Note: the PDK is modified. The flow below ran on ASAP7 with modified .lib files, in which the cells' delays, pin capacitances and power were randomly rescaled. The results are therefore not those of the original ASAP7. The other PDK files (.lef, .gds, wire RC) are unchanged.

$ cat src/rtl/fir_decim_reader.sv
// Accumulate-and-dump decimator (factor 2^DECIM_LOG2) on the FIR output stream, feeding a
// 4-entry first-word-fall-through FIFO drained over a valid/ready handshake.
module fir_decim_reader #(
  parameter int unsigned DECIM_LOG2 = 2,
  parameter int unsigned DEPTH      = 4
) (
  input  logic        clk,
  input  logic        reset_n,
  input  logic [23:0] y_in,
  input  logic        in_en,
  output logic [23:0] dout,
  output logic        dout_valid,
  input  logic        dout_ready,
  output logic [2:0]  fill,
  output logic        ovf,
  input  logic        clr_ovf
);

  localparam int unsigned AccW = 24 + DECIM_LOG2;

  logic [DECIM_LOG2-1:0] phase;
  logic [AccW-1:0]       acc;
  logic [AccW-1:0]       sum;
  logic [23:0]           word;
  logic [23:0]           mem [DEPTH];
  logic [1:0]            wr_ptr;
  logic [1:0]            rd_ptr;
  logic [2:0]            fill_q;
  logic [2:0]            fill_d;
  logic                  ovf_q;
  logic                  dump;
  logic                  full;
  logic                  pop;
  logic                  push_ok;
  logic                  drop;

  always_comb begin
    sum     = acc + AccW'(y_in);
    word    = sum[AccW-1:DECIM_LOG2];
    dump    = in_en && (phase == '1);
    full    = (fill_q == 3'(DEPTH));
    pop     = (fill_q != 3'd0) && dout_ready;
    // When full, a push only lands if the head is leaving on the same edge.
    push_ok = dump && (!full || pop);
    drop    = dump && full && !pop;
    fill_d  = fill_q;
    if (push_ok && !pop) begin
      fill_d = fill_q + 3'd1;
    end else if (!push_ok && pop) begin
      fill_d = fill_q - 3'd1;
    end
  end

  always_ff @(posedge clk or negedge reset_n) begin
    if (!reset_n) begin
      phase  <= '0;
      acc    <= '0;
      wr_ptr <= 2'd0;
      rd_ptr <= 2'd0;
      fill_q <= 3'd0;
      ovf_q  <= 1'b0;
      for (int i = 0; i < int'(DEPTH); i++) begin
        mem[i] <= 24'd0;
      end
    end else begin
      if (in_en) begin
        if (dump) begin
          acc   <= '0;
          phase <= '0;
        end else begin
          acc   <= sum;
          phase <= phase + 1'b1;
        end
      end
      if (push_ok) begin
        mem[wr_ptr] <= word;
        wr_ptr      <= wr_ptr + 2'd1;
      end
      if (pop) begin
        rd_ptr <= rd_ptr + 2'd1;
      end
      fill_q <= fill_d;
      // A drop on the same edge as a clear leaves the flag set.
      if (drop) begin
        ovf_q <= 1'b1;
      end else if (clr_ovf) begin
        ovf_q <= 1'b0;
      end
    end
  end

  assign dout       = mem[rd_ptr];
  assign dout_valid = (fill_q != 3'd0);
  assign fill       = fill_q;
  assign ovf        = ovf_q;

endmodule
$ cat config.mk
export PLATFORM = asap7
export DESIGN_NAME = fir_decim_reader
export DESIGN_NICKNAME = d
export VERILOG_FILES = /design/src/rtl/fir_decim_reader.sv
export SDC_FILE = /design/constraint.sdc
export NUM_CORES = 1
export LEC_CHECK = 0
export BC_NLDM_LIB_FILES = /design/modified/asap7sc7p5t_AO_RVT_FF_nldm_211120.lib /design/modified/asap7sc7p5t_INVBUF_RVT_FF_nldm_220122.lib /design/modified/asap7sc7p5t_OA_RVT_FF_nldm_211120.lib /design/modified/asap7sc7p5t_SIMPLE_RVT_FF_nldm_211120.lib /design/modified/asap7sc7p5t_SEQ_RVT_FF_nldm_220123.lib
export BUFFER_PORTS_ARGS = -buffer_cell BUFx2_ASAP7_75t_R
export CAP_MARGIN = 40
export CORE_MARGIN = 2.5
export CORE_UTILIZATION = 50
export CORNER = BC
export DETAILED_ROUTE_END_ITERATION = 10
export PLACE_DENSITY = 0.7
export SLEW_MARGIN = 15
export SYNTH_ARGS = -nofsm -noshare
export SYNTH_HDL_FRONTEND = slang
export SYNTH_SLANG_ARGS = --single-unit
$ cat constraint.sdc
# times in ps, capacitances in fF
create_clock -name clk -period 315 [get_ports clk]
set_input_delay 15.75 -clock clk [delete_from_list [all_inputs] [get_ports clk]]
set_output_delay 15.75 -clock clk [all_outputs]
set_load 1 [all_outputs]
$ cat asap7_excerpts/config.mk
# From asap7/config.mk (excerpt)
# A value set with ?= is a default, which the design's own settings replace.
export DONT_USE_CELLS          = *x1p*_ASAP7* *xp*_ASAP7*
export DONT_USE_CELLS          += SDF* ICG*
export IO_PLACER_H             ?= M4
export IO_PLACER_V             ?= M5
export MIN_ROUTING_LAYER       ?= M2
export MIN_CLK_ROUTING_LAYER   ?= M4
export MAX_ROUTING_LAYER       ?= M7
$ cat asap7_excerpts/tech.lef
# From asap7/lef/asap7_tech_1x_201209.lef (excerpt)
LAYER M2
  TYPE ROUTING ;
  DIRECTION HORIZONTAL ;
  WIDTH 0.018 ;
  PITCH 0.045 0.036 ;
END M2
LAYER M3
  TYPE ROUTING ;
  DIRECTION VERTICAL ;
  PITCH 0.036 ;
  WIDTH 0.018 ;
END M3
LAYER M4
  TYPE ROUTING ;
  DIRECTION HORIZONTAL ;
  PITCH 0.048 ;
  WIDTH 0.024 ;
END M4
LAYER M5
  TYPE ROUTING ;
  DIRECTION VERTICAL ;
  PITCH 0.048 ;
  WIDTH 0.024 ;
END M5
LAYER M6
  TYPE ROUTING ;
  DIRECTION HORIZONTAL ;
  PITCH 0.064 ;
  WIDTH 0.032 ;
END M6
LAYER M7
  TYPE ROUTING ;
  DIRECTION VERTICAL ;
  PITCH 0.064 ;
  WIDTH 0.032 ;
  TYPE ROUTING ;
  DIRECTION VERTICAL ;
END M7
# From asap7/lef/asap7sc7p5t_28_R_1x_220121a.lef (excerpt)
SITE asap7sc7p5t
  CLASS CORE ;
  SIZE 0.054 BY 0.270 ;
END asap7sc7p5t
$ cat asap7_excerpts/setRC.tcl
# From asap7/setRC.tcl (excerpt)
# Resistance in kohm and capacitance in fF, per um of wire. Final timing uses extracted values instead.
set_layer_rc -layer M2 -resistance 4.62311E-02 -capacitance 1.84542E-01
set_layer_rc -layer M3 -resistance 3.63251E-02 -capacitance 1.53955E-01
set_layer_rc -layer M4 -resistance 2.03083E-02 -capacitance 1.89434E-01
set_layer_rc -layer M5 -resistance 1.93005E-02 -capacitance 1.71593E-01
set_layer_rc -layer M6 -resistance 1.18619E-02 -capacitance 1.76146E-01
set_layer_rc -layer M7 -resistance 1.25311E-02 -capacitance 1.47030E-01
set_wire_rc -signal -resistance 3.23151E-02 -capacitance 1.73323E-01
set_wire_rc -clock -resistance 5.13971E-02 -capacitance 1.44549E-01
$ cat asap7_excerpts/modified/cells.lib
/* Modified .lib (not the original ASAP7 values) */
/* An excerpt, not the whole library; the values are the modified ones that the flow read. Cells:
   for some kinds of gate, the type with the most total area after synthesis (run 1). It also covers
   part of the worst setup path after synthesis (run 1). Delay tables are given for some arcs of
   that path, cut to the rows and columns near its slews and loads. Where several tables fit an
   arc's edges, the slowest sets its delay; tables that set no delay on this path are left out. The
   other tables are samples, cut to their first index points. Units and nominal conditions, the same
   in each file, are given once. Everything else is left out. */
/* /design/modified/asap7sc7p5t_AO_RVT_FF_nldm_211120.lib (modified) */
library (asap7sc7p5t_AO_RVT_FF_nldm_211120) {
  delay_model : table_lookup;
  capacitive_load_unit (1,ff);
  leakage_power_unit : "1pW";
  time_unit : "1ps";
  voltage_unit : "1V";
  nom_voltage : 0.77;
  lu_table_template (delay_template_7x7_x1) {
    variable_1 : input_net_transition;
    variable_2 : total_output_net_capacitance;
  }
  power_lut_template (power_template_7x7_x1) {
    variable_1 : input_transition_time;
    variable_2 : total_output_net_capacitance;
  }
  cell (AO21x1_ASAP7_75t_R) {
    area : 0.08748;
    leakage_power () {
      value : 94.3174;
    }
    pin (Y) {
      direction : output;
      function : "(A1 * A2) + (B)";
      max_capacitance : 46.08;
      internal_power () {
        related_pin : "B";
        when : "(!A1 * !A2)";
        rise_power (power_template_7x7_x1) {
          index_1 ("5, 10, 20");
          index_2 ("0.72, 1.44, 2.88");
          values ( \
            "0.153212, 0.16042, 0.166671", \
            "0.145856, 0.151787, 0.158257", \
            "0.141548, 0.146925, 0.153757" \
          );
        }
      }
    }
    pin (A1) {
      direction : input;
      capacitance : 0.651008;
      rise_capacitance : 0.651008;
      fall_capacitance : 0.642177;
    }
    pin (A2) {
      direction : input;
      capacitance : 0.665882;
      rise_capacitance : 0.665882;
      fall_capacitance : 0.665701;
    }
    pin (B) {
      direction : input;
      capacitance : 0.666186;
      rise_capacitance : 0.658159;
      fall_capacitance : 0.666186;
    }
  }
  cell (AO222x2_ASAP7_75t_R) {
    area : 0.17496;
    pin (Y) {
      direction : output;
      function : "(A1 * A2) + (B1 * B2) + (C1 * C2)";
      max_capacitance : 92.16;
      timing () {
        related_pin : "C1";
        timing_sense : positive_unate;
        timing_type : combinational;
        when : "(A1 * !A2 * B1 * !B2 * C2)";
        cell_fall (delay_template_7x7_x1) {
          index_1 ("5, 10, 20");
          index_2 ("2.88, 5.76");
          values ( \
            "18.481, 21.399", \
            "19.1295, 22.0797", \
            "20.6517, 23.5689" \
          );
        }
      }
    }
    pin (A1) {
      direction : input;
      capacitance : 0.642609;
      rise_capacitance : 0.634476;
      fall_capacitance : 0.642609;
    }
    pin (A2) {
      direction : input;
      capacitance : 0.606769;
      rise_capacitance : 0.606769;
      fall_capacitance : 0.606618;
    }
    pin (B1) {
      direction : input;
      capacitance : 0.638582;
      rise_capacitance : 0.631149;
      fall_capacitance : 0.638582;
    }
    pin (B2) {
      direction : input;
      capacitance : 0.589849;
      rise_capacitance : 0.589849;
      fall_capacitance : 0.588913;
    }
    pin (C1) {
      direction : input;
      capacitance : 0.684981;
      rise_capacitance : 0.684981;
      fall_capacitance : 0.684872;
    }
    pin (C2) {
      direction : input;
      capacitance : 0.639821;
      rise_capacitance : 0.639821;
      fall_capacitance : 0.632288;
    }
  }
}
/* /design/modified/asap7sc7p5t_INVBUF_RVT_FF_nldm_220122.lib (modified) */
library (asap7sc7p5t_INVBUF_RVT_FF_nldm_211120) {
  lu_table_template (delay_template_7x7_x1) {
    variable_1 : input_net_transition;
    variable_2 : total_output_net_capacitance;
  }
  cell (BUFx2_ASAP7_75t_R) {
    area : 0.0729;
    leakage_power () {
      value : 48.708;
    }
    pin (Y) {
      direction : output;
      function : "A";
      max_capacitance : 92.16;
      timing () {
        related_pin : "A";
        timing_sense : positive_unate;
        timing_type : combinational;
        cell_rise (delay_template_7x7_x1) {
          index_1 ("5, 10");
          index_2 ("1.44, 2.88, 5.76");
          values ( \
            "13.988, 16.5089, 20.9791", \
            "15.6688, 18.1833, 22.6562" \
          );
        }
      }
    }
    pin (A) {
      direction : input;
      capacitance : 0.577042;
      rise_capacitance : 0.577042;
      fall_capacitance : 0.576706;
    }
  }
  cell (INVx1_ASAP7_75t_R) {
    area : 0.04374;
    leakage_power () {
      value : 26.7453;
    }
    pin (Y) {
      direction : output;
      function : "!A";
      max_capacitance : 46.08;
      timing () {
        related_pin : "A";
        timing_sense : negative_unate;
        timing_type : combinational;
        cell_fall (delay_template_7x7_x1) {
          index_1 ("10, 20, 40");
          index_2 ("0.72, 1.44");
          values ( \
            "5.26028, 7.06367", \
            "6.62285, 9.04258", \
            "8.32241, 11.5849" \
          );
        }
      }
    }
    pin (A) {
      direction : input;
      capacitance : 0.704227;
      rise_capacitance : 0.704188;
      fall_capacitance : 0.704227;
    }
  }
}
/* /design/modified/asap7sc7p5t_OA_RVT_FF_nldm_211120.lib (modified) */
library (asap7sc7p5t_OA_RVT_FF_nldm_211120) {
  lu_table_template (delay_template_7x7_x1) {
    variable_1 : input_net_transition;
    variable_2 : total_output_net_capacitance;
  }
  cell (OA211x2_ASAP7_75t_R) {
    area : 0.11664;
    leakage_power () {
      value : 112.067;
    }
    pin (Y) {
      direction : output;
      function : "(A1 * B * C) + (A2 * B * C)";
      max_capacitance : 92.16;
      timing () {
        related_pin : "A1";
        timing_sense : positive_unate;
        timing_type : combinational;
        cell_rise (delay_template_7x7_x1) {
          index_1 ("5, 10, 20");
          index_2 ("1.44, 2.88, 5.76");
          values ( \
            "19.7462, 22.6884, 27.5478", \
            "21.1943, 24.0389, 28.9216", \
            "23.9823, 26.896, 31.7604" \
          );
        }
      }
    }
    pin (A1) {
      direction : input;
      capacitance : 0.503284;
      rise_capacitance : 0.499074;
      fall_capacitance : 0.503284;
    }
    pin (A2) {
      direction : input;
      capacitance : 0.53049;
      rise_capacitance : 0.530162;
      fall_capacitance : 0.53049;
    }
    pin (B) {
      direction : input;
      capacitance : 0.406426;
      rise_capacitance : 0.406426;
      fall_capacitance : 0.400171;
    }
    pin (C) {
      direction : input;
      capacitance : 0.415953;
      rise_capacitance : 0.415953;
      fall_capacitance : 0.408402;
    }
  }
}
/* /design/modified/asap7sc7p5t_SIMPLE_RVT_FF_nldm_211120.lib (modified) */
library (asap7sc7p5t_SIMPLE_RVT_FF_nldm_250407) {
  lu_table_template (delay_template_7x7) {
    variable_1 : input_net_transition;
    variable_2 : total_output_net_capacitance;
  }
  power_lut_template (power_template_7x7) {
    variable_1 : input_transition_time;
    variable_2 : total_output_net_capacitance;
  }
  cell (AND2x2_ASAP7_75t_R) {
    area : 0.08748;
    cell_leakage_power : 77.6811;
    leakage_power () {
      value : 77.6811;
    }
    pin (Y) {
      direction : output;
      function : "(A * B)";
      max_capacitance : 92.16;
      timing () {
        related_pin : "A";
        timing_sense : positive_unate;
        timing_type : combinational;
        cell_fall (delay_template_7x7) {
          index_1 ("5, 10, 20");
          index_2 ("1.44, 2.88, 5.76");
          values ( \
            "13.6058, 15.6815, 19.2099", \
            "15.1706, 17.2464, 20.779", \
            "18.2304, 20.3073, 23.8436" \
          );
        }
      }
    }
    pin (A) {
      direction : input;
      capacitance : 0.503319;
      rise_capacitance : 0.503319;
      fall_capacitance : 0.49327;
    }
    pin (B) {
      direction : input;
      capacitance : 0.51354;
      rise_capacitance : 0.512764;
      fall_capacitance : 0.51354;
    }
  }
  cell (MAJx2_ASAP7_75t_R) {
    area : 0.13122;
    cell_leakage_power : 92.6681;
    leakage_power () {
      value : 92.6681;
    }
    pin (Y) {
      direction : output;
      function : "(A * B) + (A * C) + (B * C)";
      max_capacitance : 92.16;
      timing () {
        related_pin : "C";
        timing_sense : positive_unate;
        timing_type : combinational;
        when : "(!A * B)";
        cell_fall (delay_template_7x7) {
          index_1 ("5, 10");
          index_2 ("1.44, 2.88");
          values ( \
            "14.9986, 16.9583", \
            "16.0412, 17.9991" \
          );
        }
      }
    }
    pin (A) {
      direction : input;
      capacitance : 0.541273;
      rise_capacitance : 0.541273;
      fall_capacitance : 0.541022;
    }
    pin (B) {
      direction : input;
      capacitance : 1.02557;
      rise_capacitance : 1.01651;
      fall_capacitance : 1.02557;
    }
    pin (C) {
      direction : input;
      capacitance : 0.883189;
      rise_capacitance : 0.881098;
      fall_capacitance : 0.883189;
    }
  }
  cell (NAND2x1_ASAP7_75t_R) {
    area : 0.08748;
    cell_leakage_power : 53.3066;
    leakage_power () {
      value : 53.3066;
    }
    pin (Y) {
      direction : output;
      function : "(!A) + (!B)";
      max_capacitance : 46.08;
      timing () {
        related_pin : "A";
        timing_sense : negative_unate;
        timing_type : combinational;
        cell_rise (delay_template_7x7) {
          index_1 ("5, 10, 20");
          index_2 ("0.72, 1.44");
          values ( \
            "8.22024, 10.3426", \
            "9.95762, 12.0927", \
            "13.032, 15.5724" \
          );
        }
      }
    }
    pin (A) {
      direction : input;
      capacitance : 0.820025;
      rise_capacitance : 0.820025;
      fall_capacitance : 0.794436;
    }
    pin (B) {
      direction : input;
      capacitance : 0.821218;
      rise_capacitance : 0.819994;
      fall_capacitance : 0.821218;
    }
  }
  cell (NOR2x1_ASAP7_75t_R) {
    area : 0.08748;
    cell_leakage_power : 38.0745;
    leakage_power () {
      value : 38.0745;
    }
    pin (Y) {
      direction : output;
      function : "(!A * !B)";
      max_capacitance : 46.08;
      timing () {
        related_pin : "A";
        timing_sense : negative_unate;
        timing_type : combinational;
        cell_rise (delay_template_7x7) {
          index_1 ("5, 10, 20");
          index_2 ("0.72, 1.44");
          values ( \
            "7.61952, 9.74092", \
            "8.98815, 11.1773", \
            "10.7514, 13.3614" \
          );
        }
      }
      internal_power () {
        related_pin : "B";
        rise_power (power_template_7x7) {
          index_1 ("5, 10, 20");
          index_2 ("0.72, 1.44, 2.88");
          values ( \
            "0.477877, 0.488921, 0.497803", \
            "0.465598, 0.474757, 0.486827", \
            "0.463429, 0.468076, 0.475773" \
          );
        }
      }
    }
    pin (A) {
      direction : input;
      capacitance : 0.882446;
      rise_capacitance : 0.852728;
      fall_capacitance : 0.882446;
    }
    pin (B) {
      direction : input;
      capacitance : 0.894394;
      rise_capacitance : 0.894394;
      fall_capacitance : 0.892806;
    }
  }
  cell (OR2x2_ASAP7_75t_R) {
    area : 0.08748;
    cell_leakage_power : 91.8471;
    leakage_power () {
      value : 91.8471;
    }
    pin (Y) {
      direction : output;
      function : "(A) + (B)";
      max_capacitance : 92.16;
      timing () {
        related_pin : "A";
        timing_sense : positive_unate;
        timing_type : combinational;
        cell_rise (delay_template_7x7) {
          index_1 ("5, 10, 20");
          index_2 ("1.44, 2.88, 5.76");
          values ( \
            "10.2843, 11.9801, 14.9696", \
            "11.408, 13.0994, 16.0944", \
            "13.5258, 15.2172, 18.2043" \
          );
        }
      }
    }
    pin (A) {
      direction : input;
      capacitance : 0.539672;
      rise_capacitance : 0.52782;
      fall_capacitance : 0.539672;
    }
    pin (B) {
      direction : input;
      capacitance : 0.537719;
      rise_capacitance : 0.537719;
      fall_capacitance : 0.537183;
    }
  }
  cell (TIEHIx1_ASAP7_75t_R) {
    area : 0.04374;
    cell_leakage_power : 0.605392;
    leakage_power () {
      value : 0.605392;
    }
    pin (H) {
      direction : output;
      function : "1";
    }
  }
  cell (XNOR2x2_ASAP7_75t_R) {
    area : 0.16038;
    cell_leakage_power : 174.432;
    leakage_power () {
      value : 174.432;
    }
    pin (Y) {
      direction : output;
      function : "(A * B) + (!A * !B)";
      max_capacitance : 92.16;
      timing () {
        related_pin : "A";
        timing_sense : non_unate;
        timing_type : combinational;
        cell_rise (delay_template_7x7) {
          index_1 ("20, 40");
          index_2 ("2.88, 5.76");
          values ( \
            "16.2333, 18.7612", \
            "18.0375, 20.5643" \
          );
        }
      }
    }
    pin (A) {
      direction : input;
      capacitance : 0.952371;
      rise_capacitance : 0.94673;
      fall_capacitance : 0.952371;
    }
    pin (B) {
      direction : input;
      capacitance : 0.892619;
      rise_capacitance : 0.892619;
      fall_capacitance : 0.808031;
    }
  }
}
/* /design/modified/asap7sc7p5t_SEQ_RVT_FF_nldm_220123.lib (modified) */
library (asap7sc7p5t_SEQ_RVT_FF_nldm_220123) {
  lu_table_template (delay_template_7x7) {
    variable_1 : input_net_transition;
    variable_2 : total_output_net_capacitance;
  }
  power_lut_template (passive_power_template_7x1) {
    variable_1 : input_transition_time;
  }
  cell (DFFASRHQNx1_ASAP7_75t_R) {
    area : 0.37908;
    leakage_power () {
      value : 179.231;
    }
    pin (QN) {
      direction : output;
      function : "IQN";
      max_capacitance : 46.08;
      timing () {
        related_pin : "CLK";
        timing_sense : non_unate;
        timing_type : rising_edge;
        cell_rise (delay_template_7x7) {
          index_1 ("5, 10, 20");
          index_2 ("1.44, 2.88");
          values ( \
            "26.3093, 30.0985", \
            "27.3007, 31.0917", \
            "29.061, 32.8517" \
          );
        }
      }
    }
    pin (CLK) {
      direction : input;
      capacitance : 0.427679;
      rise_capacitance : 0.427679;
      fall_capacitance : 0.427514;
      internal_power () {
        when : "(!D * !RESETN * !SETN * !QN)";
        rise_power (passive_power_template_7x1) {
          index_1 ("5, 10, 20");
          values ( \
            "0.35457, 0.34944, 0.34447" \
          );
        }
      }
    }
    pin (D) {
      direction : input;
      capacitance : 0.529915;
      rise_capacitance : 0.529915;
      fall_capacitance : 0.527434;
    }
    pin (RESETN) {
      direction : input;
      capacitance : 0.682473;
      rise_capacitance : 0.682473;
      fall_capacitance : 0.680258;
    }
    pin (SETN) {
      direction : input;
      capacitance : 0.989791;
      rise_capacitance : 0.987793;
      fall_capacitance : 0.989791;
    }
    ff (IQN,IQNN) {
      clear : "!SETN";
      clocked_on : "CLK";
      next_state : "!D";
      preset : "!RESETN";
    }
  }
}
(results with the modified .lib)
# After elaboration in Yosys (flattened, before gate mapping)

Index checks and enable logic that the tools add are counted.

Word-level logic and storage cells: 50
Output and inout port bits: 29
Flip-flop bits (word level): 132
Input bits: 29

Equality and inequality tests: 2
Reduce and logical (&&, ||, !) cells: 15
Muxes and demuxes: 12
Add/subtract/negate cells: 6
Order comparisons: 3
Bitwise logic cells: 2

Operator list:

| cell                                                                 | number |
|---|---|
| 96-bit bitwise mux                                                   | 1 |
| 24-bit 2-to-1 mux                                                    | 3 |
| 24-bit binary-select mux with 2-bit select                           | 1 |
| 24-bit demux with 2-bit select                                       | 1 |
| 26-bit by 24-bit adder with 26-bit output                            | 1 |
| 26-bit 2-to-1 mux                                                    | 1 |
| 1-bit logical AND                                                    | 8 |
| 2-bit by 1-bit adder with 2-bit output, second input constant        | 3 |
| 3-bit >= comparator, second input constant                           | 2 |
| 3-bit 2-to-1 mux                                                     | 2 |
| 2-bit NOT with 3-bit output                                          | 2 |
| 2-bit nonzero test                                                   | 2 |
| 3-bit by 1-bit adder with 3-bit output, second input constant        | 1 |
| 3-bit == test, second input constant                                 | 1 |
| 1-bit logical NOT                                                    | 3 |
| 3-bit by 1-bit < comparator with 1-bit output, second input constant | 1 |
| 3-bit nonzero test                                                   | 1 |
| 3-bit by 1-bit subtractor with 3-bit output, second input constant   | 1 |
| 2-bit == test, second input constant                                 | 1 |
| 1-bit 2-to-1 mux                                                     | 2 |
| 2-bit 2-to-1 mux                                                     | 1 |
| 1-bit logical OR                                                     | 1 |

# Longest topological paths before layout

Gate-level depths: netlist (run 1).

Word-level depth: 8
Depth in mapped cells: 11
Depth with buffers taken out: 11

# Worst setup path after synthesis (run 1)

Ideal clock, no wire load.

Path kind: flip-flop to flip-flop
Start: register acc[0]
End: register acc[16]
Buffers on the path: 0
Slack: 135.4 ps
Period minus slack after synthesis: 179.6 ps
Cell stages (with the launch flop): 12
Setup time: 9.4 ps
Data arrival time: 170.2 ps
Required time: 305.6 ps
Cell sequence: DFFASRHQNx1 INVx1 AND2x2 FAx1 INVx1 MAJx2 MAJx2 AO21x1 AO222x2 AOI21x1 XNOR2x2 AO22x1

Cells in the longest elaborated chain, start to end: 2

Ends and longest elaborated chain:

| what                                      | RTL line | source |
|---|---|---|
| start, declared                           | 22       | `logic [AccW-1:0] acc;` |
| start signal, assigned                    | 71       | `acc <= sum;` |
| 26-bit by 24-bit adder with 26-bit output | 38       | `sum = acc + AccW'(y_in);` |
| 26-bit 2-to-1 mux                         | 67       | `if (dump) begin` |

No other way between the ends.
A chain may end at the register's enable or synchronous reset.

# Worst setup path in the final report (run 1)

Start: register rd_ptr[0]
End: output dout[7]

Cells in the longest elaborated chain, start to end: 4

Ends and longest elaborated chain:

| what                                                 | RTL line | source |
|---|---|---|
| start, declared                                      | 27       | `logic [1:0] rd_ptr;` |
| start signal, assigned                               | 80       | `rd_ptr <= rd_ptr + 2'd1;` |
| 2-bit NOT with 3-bit output (implied by the code)    | 92       | `assign dout = mem[rd_ptr];` |
| 24-bit binary-select mux with 2-bit select           | 92       |  |
| 24-bit 2-to-1 mux (implied by the code) (2 in a row) | 92       |  |
| end, declared                                        | 11       | `output logic [23:0] dout,` |

No other way between the ends. The select of a mux whose other input is x is not followed.

# Cells and area after synthesis (run 1), for the excerpt's cell types

Cells by type:

| cell type        | number | area of all instances (um^2) |
|---|---|---|
| DFFASRHQNx1      | 132    | 50.039 |
| AO21x1           | 164    | 14.347 |
| NOR2x1           | 112    | 9.798 |
| XNOR2x2          | 36     | 5.774 |
| AND2x2           | 54     | 4.724 |
| INVx1            | 94     | 4.112 |
| OA211x2          | 32     | 3.732 |
| NAND2x1          | 40     | 3.499 |
| BUFx2            | 30     | 2.187 |
| OR2x2            | 21     | 1.837 |
| MAJx2            | 6      | 0.787 |
| AO222x2          | 1      | 0.175 |
| TIEHIx1          | 1      | 0.044 |
| other types (32) | 196    | 22.905 |
| total            | 919    | 123.959 |

# Worst setup path after synthesis (run 1), arc by arc

Ideal clock, no wire load.

Path kind: flip-flop to flip-flop
Clock arrival at the launching flip-flop: 0.0 ps

Arcs:

| cell type   | arc       | edge in and out | slew at the input (ps) | fanout | output load (fF) | arc delay (ps) |
|---|---|---|---|---|---|---|
| DFFASRHQNx1 | CLK to QN | rise to rise    | 0.0                    | 3      | 1.89             | 26.5 |
| INVx1       | A to Y    | rise to fall    | 13.8                   | 2      | 1.16             | 7.0 |
| AND2x2      | A to Y    | fall to fall    | 8.3                    | 1      | 1.35             | 14.5 |
| FAx1        | CI to CON | fall to rise    | 6.5                    | 2      | 1.60             | 14.3 |
| INVx1       | A to Y    | rise to fall    | 26.0                   | 1      | 0.88             | 7.7 |
| MAJx2       | C to Y    | fall to fall    | 9.3                    | 1      | 0.88             | 15.1 |
| MAJx2       | C to Y    | fall to fall    | 5.7                    | 3      | 2.01             | 15.9 |
| AO21x1      | A1 to Y   | fall to fall    | 7.9                    | 2      | 1.56             | 10.4 |
| AO222x2     | C1 to Y   | fall to fall    | 6.6                    | 6      | 5.04             | 20.9 |
| AOI21x1     | A1 to Y   | fall to rise    | 12.0                   | 7      | 5.42             | 12.3 |
| XNOR2x2     | A to Y    | rise to rise    | 21.4                   | 5      | 3.10             | 16.5 |
| AO22x1      | B1 to Y   | rise to rise    | 8.6                    | 1      | 0.53             | 8.9 |

Data arrival time: 170.2 ps
Required time: 305.6 ps
Slack: 135.4 ps

(results with the modified .lib)
==> results of run 1 <==
worst register-to-register path, stage delays in order (launching register included):
cell,delay [ps]
DFFASRHQNx1,34
INVx1,14
OR4x1,25
AND2x4,19
AND3x1,46
BUFx6f,43
NOR2x1,23
AO21x1,8
metal layers:
layer,vias to the layer above,wire length (um),part of all wire (%)
M6,0,0,0
M7,-,0,0
M5,0,41,1.6
M3,512,1300,50
M4,50,230,8.8
M2,5074,1040,40
M1,3428,-,-
synthesized netlist by cell type (7+ instances only):
library cell  number  area (sq um)
XNOR2x2           36          5.77
AOI21x1           13          1.52
OA21x2            14          1.43
DFFASRHQNx1      132          50.0
AO21x1           164          14.3
INVx1             94          4.11
XOR2x2            13          2.08
OA211x2           32          3.73
OR4x1              8         0.816
AND3x1            29          2.54
OR3x1             20          1.75
AND2x2            54          4.72
BUFx3             12          1.05
NAND2x1           40          3.50
OR2x2             21          1.84
AO22x1            32          4.20
AO221x1            7          1.02
NOR2x1           112          9.80
AO32x1            10          1.17
BUFx2             30          2.19
logic make-up after synthesis:
family / after synthesis
AO/OA/AOI/OAI: 291
adder cells (fa/ha/maj): 7
flip-flops: 132
buffers and inverters: 141
other: 1
XOR/XNOR: 50
AND/OR/NAND/NOR: 297
power by group through the flow:
stage	sequential (mW)	combinational [mW]	clock [mW]
2_1_floorplan	1.37	2.28	0
3_3_place_gp	1.42	2.62	0
3_5_place_dp	1.42	2.64	0
4_1_cts	1.41	2.66	0.632
5_1_grt	1.43	2.78	0.654
6_report	1.41	2.65	0.627
sequential cells by signal (all words and copies together), names as in the netlist:
name    count
ovf         1
fill        3
rd_ptr      2
phase       2
acc        26
mem        96
wr_ptr      2
per-stage QoR:
stage	total power, mW	setup WS [ps]	std cells	area, sq um	util [%]
2_1_floorplan	3.66	135	1050	130	-
3_3_place_gp	4.04	96.1	1189	135	56.0
3_5_place_dp	4.06	90.0	1189	135	56.0
4_1_cts	4.70	70.9	1265	144	59.6
5_1_grt	4.86	60.8	1267	144	59.7
6_report	4.69	70.4	1267	144	59.7
final cells by class:
cell class | count | area, sq um | share of cell area (%)
inverter | 96 | 4.23 | 2.94
tie | 132 | 5.77 | 4.01
clock buffer | 24 | 4.94 | 3.44
multi-input combinational | 645 | 66.0 | 45.9
timing repair buffer | 118 | 9.10 | 6.32
tap | 114 | 3.32 | 2.31
clock inverter | 6 | 0.467 | 0.324
sequential | 132 | 50.0 | 34.8
how the worst max path moves through the flow:
stage                     startpoint  endpoint  slack [ps]  cells after the start
after floorplan               acc[0]   acc[16]         135                     11
after detailed placement       in_en   mem[27]          90                      7
after CTS                  rd_ptr[0]   dout[7]          71                      5
final                      rd_ptr[0]   dout[7]          70                      5
after global placement         in_en   mem[29]          96                      7
after global routing       rd_ptr[0]   dout[1]          61                      5
repair_timing:
item | CTS | global route
hold endpoints to repair | 173 | 2
hold buffers | 46 | 2
setup buffers | 0 | 0
==> impl_metrics.csv, run 1 <==
group,metric,value,unit
outcome,status,"finished, final reports clean",
power,powerDensity,32600,nW/um^2
setup_path,worstPathBufferInverterCount,2,
setup_path,cp_slowest_stage_delay,50,ps
synthesis,synthSimpleGateAreaFrac,21.5,%
setup_path,r2r-end,"mem[28]",
synthesis,avgSynthCellArea,0.135,sq um
sta,worst_pin_slew,118,ps
sta,max_slew_margin,63.0,%
power,p_sw_share,36.9,%
sta,fin_setup_tns,0,ps
power,p_int,2.96,mW
die,die_h,20.7,um
clock_network,htree_levels,4,
setup_path,cp_max_fo,25,
global_routing,overflow,0,
route,totalWireLength,2610,um
sta,rsz0062_at_grt,"no",
setup_path,r2r-start,"fill[1]",
synthesis,synth_compound_area_share,24.5,%
clock_network,cts_made_buffers,17,
worst_hold_path,min_from,"in_en",
setup_path,cp-end-kind,"output port",
clock_network,clockRootBuffer,"BUFx4",
final_layout,final_cell_mix,"AO21x1 (164), DFFASRHQNx1 (132), TIEHIx1 (132)",
power,ir_worst_vdd,8.38,mV
final_layout,nets,1172,
setup_path,critPathArrivalTime,229,ps
final_layout,drive_gt1_share,29.7,%
setup_path,critPathKind,"reg -> out",
power,seq_power_share,30.1,%
worst_hold_path,hold_end,"phase[1]",
synthesis,synth_fa_ha_area_share,0.800,%
final_layout,diodes,0,
route,dr.pass1.iters,4,
synthesis,synth.distinct_cells,45,
sta,min_period,245,ps
synthesis,synthCells,919,
route,drc_errors,0,
global_routing,grt_max_degree,46,
power,p_leak,67.2,nW
final_layout,nFillCells,1325,
final_layout,final_common_cell,"AO21x1",
die,die_area,430,sq um
synthesis,ys_seq_elements,132,
sta,skew,3.99,ps
route,detail_route.wl_per_cell,2.06,um
synthesis,yosys.area_share.xor_xnor,6.48,%
power,clkPwrFrac,13.4,%
power,switching_power,1.73,mW
setup_path,cp_cell_sequence,"BUFx3 -> NAND2x1 -> OA211x2 -> AO21x1 -> BUFx2",
route,drtIter0Drc,182,
die,initial_core_util,51.4,%
worst_hold_path,min_path_cells,4,
die,io_pins,58,
global_routing,grtUsagem2,17.2,%
die,placeableCoreArea,241,sq um
final_layout,area_growth,16.1,%
place,io_buffer_count,57,
sta,final_hold_viol_count,0,
die,die_w,20.7,um
synthesis,synth_warnings,1,
sta,fmax,4.09,GHz
synthesis,synth_ff_type,"DFFASRHQNx1",
sta,period_share,77.7,%
clock_network,clk_pin_slew_worst_paths,13,ps
sta,holdWs,1.87,ps
global_routing,grt_busiest_layer,"M2",
global_routing,track_usage,7.22,%
global_routing,grt_pass1_wl,4120,um
power,comb_power_share,56.6,%
setup_path,slowest_stage,"DFFASRHQNx1",
synthesis,ys_seq_area_share,40.4,%
clock_network,cts_buffer_depth,2,
setup_path,cp-start-kind,"flop",
clock_network,clk_latency,67,ps
die,rows,57,
synthesis,synthArstFlopShare,100,%
clock_network,cts_tree,"built",
setup_path,reg2reg_slack,93,ps
worst_hold_path,hold_class,"in -> reg",
setup_path,r2r_cells,7,
global_routing,grt_pass1_vias,8060,
place,hpwl,1900,um
route,vias,9064,
clock_network,cts.sinks,132,
setup_path,required,299,ps
run,maxCapViolCount,0,
synthesis,post_synth_instance_area,124,sq um
place,gp_congestion,0.539,
setup_path,path_delay_family,"buffers and inverters",
sta,setup_viol_count_final,0,
global_routing,m3_usage,14.8,%
global_routing,use_m4,1.64,%
route,viasPerCell,7.15,
synthesis,synth_comb_area_leader,"compound AO/OA/AOI/OAI gates",
clock_network,cts_resized,0,
sta,drv_slew,0,
route,drtAntennaViolNets,0,
No activity file was read; power rests on OpenSTA's default activity.
==> inputs of run 2 (changes only) <==
--- a/config.mk
+++ b/config.mk
@@ -12,7 +12,7 @@
 export CORE_UTILIZATION = 50
 export CORNER = BC
 export DETAILED_ROUTE_END_ITERATION = 10
-export PLACE_DENSITY = 0.7
+export PLACE_DENSITY = 0.72
 export SLEW_MARGIN = 15
 export SYNTH_ARGS = -nofsm -noshare
 export SYNTH_HDL_FRONTEND = slang
==> constraint.sdc (replaced) <==
# times in ps, capacitances in fF
create_clock -name clk -period 210 [get_ports clk]
set_input_delay 10.5 -clock clk [delete_from_list [all_inputs] [get_ports clk]]
set_output_delay 10.5 -clock clk [all_outputs]
set_load 1 [all_outputs]
(results with the modified .lib)
==> impl_metrics.csv, run 2 (synthesized netlist as in run 1, its figures left out) <==
group,metric,value,unit
clock_network,cts_buffer_depth,2,
die,io_pins,58,
global_routing,grt_pass1_vias,8269,
final_layout,diodes,0,
setup_path,cp-start-kind,"flop",
global_routing,overflow,0,
route,viasPerCell,6.96,
place,post-place-ws,20.5,ps
final_layout,final_area,146,sq um
route,dr.pass1.iters,4,
final_layout,area_growth,18.1,%
sta,worst_pin_slew,141,ps
route,drtIter0Drc,207,
final_layout,largest_register_ffs,96,
clock_network,clockRootBuffer,"BUFx4",
sta,setup_viol_count_final,0,
setup_path,cp_max_fo,18,
route,totalWireLength,2610,um
setup_path,reg2reg_slack,13,ps
place,io_buffer_count,57,
global_routing,grt_max_degree,73,
worst_hold_path,hold_class,"in -> reg",
final_layout,final_common_cell,"AO21x1",
outcome,status,"finished, final reports clean",
die,die_h,20.7,um
clock_network,clk_latency,68,ps
setup_path,critPathKind,"reg -> out",
place,hpwl,1860,um
global_routing,grt_pass1_wl,4220,um
final_layout,final_cell_mix,"AO21x1 (164), DFFASRHQNx1 (132), TIEHIx1 (132)",
sta,layout_setup_ws,2.01,ps
run,maxCapViolCount,0,
sta,min_period,208,ps
place,gp_congestion,0.556,
route,drc_errors,0,
sta,fmax,4.81,GHz
die,die_w,20.7,um
power,p_leak,68.3,nW
clock_network,clk_pin_slew_worst_paths,12,ps
sta,final_hold_viol_count,0,
clock_network,htree_levels,4,
clock_network,cts_made_buffers,17,
global_routing,track_usage,7.35,%
final_layout,post-route-util,60.8,%
route,vias,9024,
final_layout,nets,1202,
die,die_area,430,sq um
sta,rsz0062_at_grt,"yes",
sta,max_slew_margin,56.1,%
die,initial_core_util,51.4,%
clock_network,cts.sinks,132,
setup_path,required,200,ps
setup_path,critPathArrivalTime,197,ps
power,powerDensity,48300,nW/um^2
place,dpl_cell_area,136,sq um
die,placeableCoreArea,241,sq um
sta,skew,3.79,ps
sta,drv_slew,0,
route,drtAntennaViolNets,0,
final_layout,drive_gt1_share,31.6,%
final_layout,top_register,"mem",
sta,period_share,99.0,%
die,rows,57,
route,detail_route.wl_per_cell,2.01,um
clock_network,cts_tree,"built",
clock_network,cts_setup_buffers,0,
setup_path,cp-end-kind,"output port",
power,ir_worst_vdd,12.8,mV
[run 2: cell count changes in the layout (fill, tap and decap cells not counted)]
cell,previous run,this run
NAND2x2,1,2
BUFx12f,0,1
INVx2,2,3
BUFx3,9,15
NAND2x1,40,39
INVx1,94,93
BUFx8,1,2
BUFx6f,8,11
BUFx2,104,127
INVx4,2,0
BUFx16f,3,2
INVx3,4,3
[run 2: through the flow]
stage                     setup TNS [ps]  power (mW)  std cells  hold slack, ps
after floorplan                        0        5.48       1050          -0.487
after global placement                 0        6.06       1196            14.3
after detailed placement               0        6.09       1196            13.6
after CTS                              0        7.09       1297           0.406
after global routing               -90.9        7.35       1297           0.845
final                                  0        7.08       1297            3.24
[run 2: report_power, final]
group          switching [mW]  total, mW  leakage (nW)  internal [mW]
combinational            1.88       4.07          51.1           2.19
clock                   0.353      0.922          2.79          0.569
sequential              0.348       2.09          14.4           1.74
[run 2: timing repair]
action | CTS | global route
hold endpoints to repair | 260 | 0
gates resized for setup | 6 | 4
endpoints found under the setup margin | 24 | 22
hold buffers | 71 | 0
[run 2: critical path: stages (launching register included)]
cell	delay [ps]
DFFASRHQNx1	36
BUFx3	32
NAND2x1	9
OA211x2	26
AO21x1	11
BUFx2	15
[run 2: cell type report]
type                    count  area (sq um)
well taps                 114          3.32
clock inverters             3         0.219
inverters                  96          4.24
multi-input cells         645          66.1
repair buffers            148          11.7
clock buffers              27          5.09
fillers                  1352          94.6
tie cells                 132          5.77
flip-flops and latches    132          50.0
[run 2: path summary, 6_finish.rpt]
path	depth (start not counted)	startpoint	to
worst min register to register	2	mem[5]	mem[5]
worst max-delay path	5	rd_ptr[0]	dout[22]
worst min-delay path	6	y_in[0]	acc[0]
worst max register to register	11	acc[0]	acc[12]
max in group asynchronous	7	reset_n	mem[72]
min in group asynchronous	6	reset_n	mem[89]
[run 2: metal layers]
layer  share of wire (%)  global-route usage (%)  up-vias  wire length, um
M4                    12                    2.18       42              301
M1                     -                       -     3488                -
M5                   1.6                    1.52        2               42
M7                 0.077                       0        -                2
M6                     0                       0        2                0
M2                    38                    17.6     4958              991
M3                    49                    14.5      532             1270
==> inputs of run 3 (changes only) <==
--- a/config.mk
+++ b/config.mk
@@ -12,7 +12,7 @@
 export CORE_UTILIZATION = 50
 export CORNER = BC
 export DETAILED_ROUTE_END_ITERATION = 10
-export PLACE_DENSITY = 0.72
+export PLACE_DENSITY = 0.8
 export SLEW_MARGIN = 15
 export SYNTH_ARGS = -nofsm -noshare
 export SYNTH_HDL_FRONTEND = slang
(results with the modified .lib)
==> impl_metrics.csv, run 3 (synthesized netlist as in run 1, its figures left out) <==
group,metric,value,unit
outcome,status,"finished, final reports clean",
route,drc_errors,0,
final_layout,nets,1212,
setup_path,cp-end-kind,"output port",
sta,fmax,4.76,GHz
sta,max_slew_margin,67.8,%
route,wl_m3,1390,um
route,wl_m4,353,um
final_layout,final_common_cell,"AO21x1",
power,p_leak,69.0,nW
worst_hold_path,hold_class,"in -> reg",
final_layout,largest_register_ffs,96,
final_layout,diodes,0,
setup_path,critPathArrivalTime,199,ps
clock_network,cts_tree,"built",
setup_path,required,200,ps
global_routing,overflow,0,
clock_network,cts.sinks,132,
sta,fin_setup_tns,0,ps
setup_path,cp_max_fo,12,
global_routing,grt_pass1_wl,4310,um
route,dr.pass1.iters,4,
route,viasPerCell,7.17,
sta,final_hold_viol_count,0,
final_layout,final_cell_mix,"AO21x1 (164), DFFASRHQNx1 (132), TIEHIx1 (132)",
route,totalWireLength,2780,um
die,die_w,20.7,um
global_routing,grt_max_degree,35,
route,drtAntennaViolNets,0,
clock_network,cts_made_buffers,17,
clock_network,clk_latency,69,ps
place,gp_congestion,0.561,
die,initial_core_util,51.4,%
power,ir_worst_vdd,12.9,mV
die,placeableCoreArea,241,sq um
sta,period_share,99.9,%
place,io_buffer_count,57,
route,drtIter0Drc,252,
clock_network,htree_levels,4,
die,io_pins,58,
global_routing,grt_pass1_vias,8442,
final_layout,top_register,"mem",
setup_path,cp-start-kind,"flop",
route,vias,9375,
power,powerDensity,48900,nW/um^2
final_layout,area_growth,19.2,%
setup_path,critPathKind,"reg -> out",
sta,skew,4.94,ps
run,maxCapViolCount,0,
power,total_power,7.22,mW
final_layout,nFillCells,1252,
place,hpwl,1930,um
die,die_h,20.7,um
die,die_area,430,sq um
sta,setup_viol_count_final,0,
clock_network,clockRootBuffer,"BUFx4",
clock_network,cts_buffer_depth,2,
clock_network,clk_pin_slew_worst_paths,12,ps
global_routing,track_usage,7.59,%
route,m2Wirelength,988,um
final_layout,drive_gt1_share,32.2,%
sta,min_period,210,ps
sta,rsz0062_at_grt,"yes",
sta,worst_pin_slew,103,ps
die,rows,57,
route,detail_route.wl_per_cell,2.12,um
sta,drv_slew,0,
-- run 3: cell count changes in the layout (fill, tap and decap cells not counted), moves of 2 or more --
cell	before	now
BUFx2	127	110
INVx4	0	2
BUFx12f	1	3
INVx3	3	6
BUFx3	15	35
-- run 3: worst max-delay path, cell delays in order, from the launching register on --
cell         delay (ps)
DFFASRHQNx1          32
BUFx6f               21
BUFx3                26
OA211x2              26
AO21x1                9
BUFx2                14
-- run 3: final timing paths --
kind	from	end	slack, ps	cells past startpoint
max	rd_ptr[0]	dout[18]	0.1	5
min	y_in[22]	mem[68]	2	6
max reg2reg	acc[0]	acc[12]	12	11
min reg2reg	fill[0]	fill[2]	30	1
max in group asynchronous	reset_n	fill[1]	157	5
min in group asynchronous	reset_n	mem[94]	9	5
-- run 3: power by group --
part	leakage, nW	internal (mW)	total (mW)	switching [mW]
Sequential	14.4	1.74	2.10	0.359
Combinational	51.9	2.30	4.23	1.93
Clock	2.73	0.521	0.895	0.374
Total	69.0	4.55	7.22	2.67
-- run 3: timing repair --
item	4_1_cts	5_1_grt
hold endpoints to repair	159	1
hold buffers	68	1
cloned	0	4
setup buffers	1	6
setup endpoints to repair	24	24
resized for setup	5	21
-- run 3: cell type report --
class,count,area [sq um],area share (%)
Inverter,96,4.24,2.87
Multi-Input combinational cell,645,66.0,44.7
Clock inverter,8,0.612,0.414
Clock buffer,23,4.51,3.05
Timing Repair Buffer,158,13.3,8.99
Tie cell,132,5.77,3.91
Sequential cell,132,50.0,33.9
Tap cell,114,3.32,2.25
-- run 3: routing by layer --
metal	vias up	part of all wire, %	global-route usage [%]
M1	3509	-	-
M2	5145	36	17.6
M3	668	50	15.5
M4	53	13	2.40
M5	0	1.6	1.29
M6	0	0	0
M7	-	0	0
-- run 3: through the flow --
stage | utilization (%) | setup slack [ps] | cell area [sq um] | instances | hold WS [ps]
final | 61.3 | 0.136 | 148 | 1308 | 1.97
after global routing | 61.3 | -7.95 | 148 | 1308 | 0.556
after global placement | 56.3 | 24.0 | 136 | 1197 | 20.9
after floorplan | - | 30.4 | 130 | 1050 | -0.487
after CTS | 60.6 | -1.42 | 146 | 1297 | 0.644
after detailed placement | 56.3 | 20.3 | 136 | 1197 | 21.2
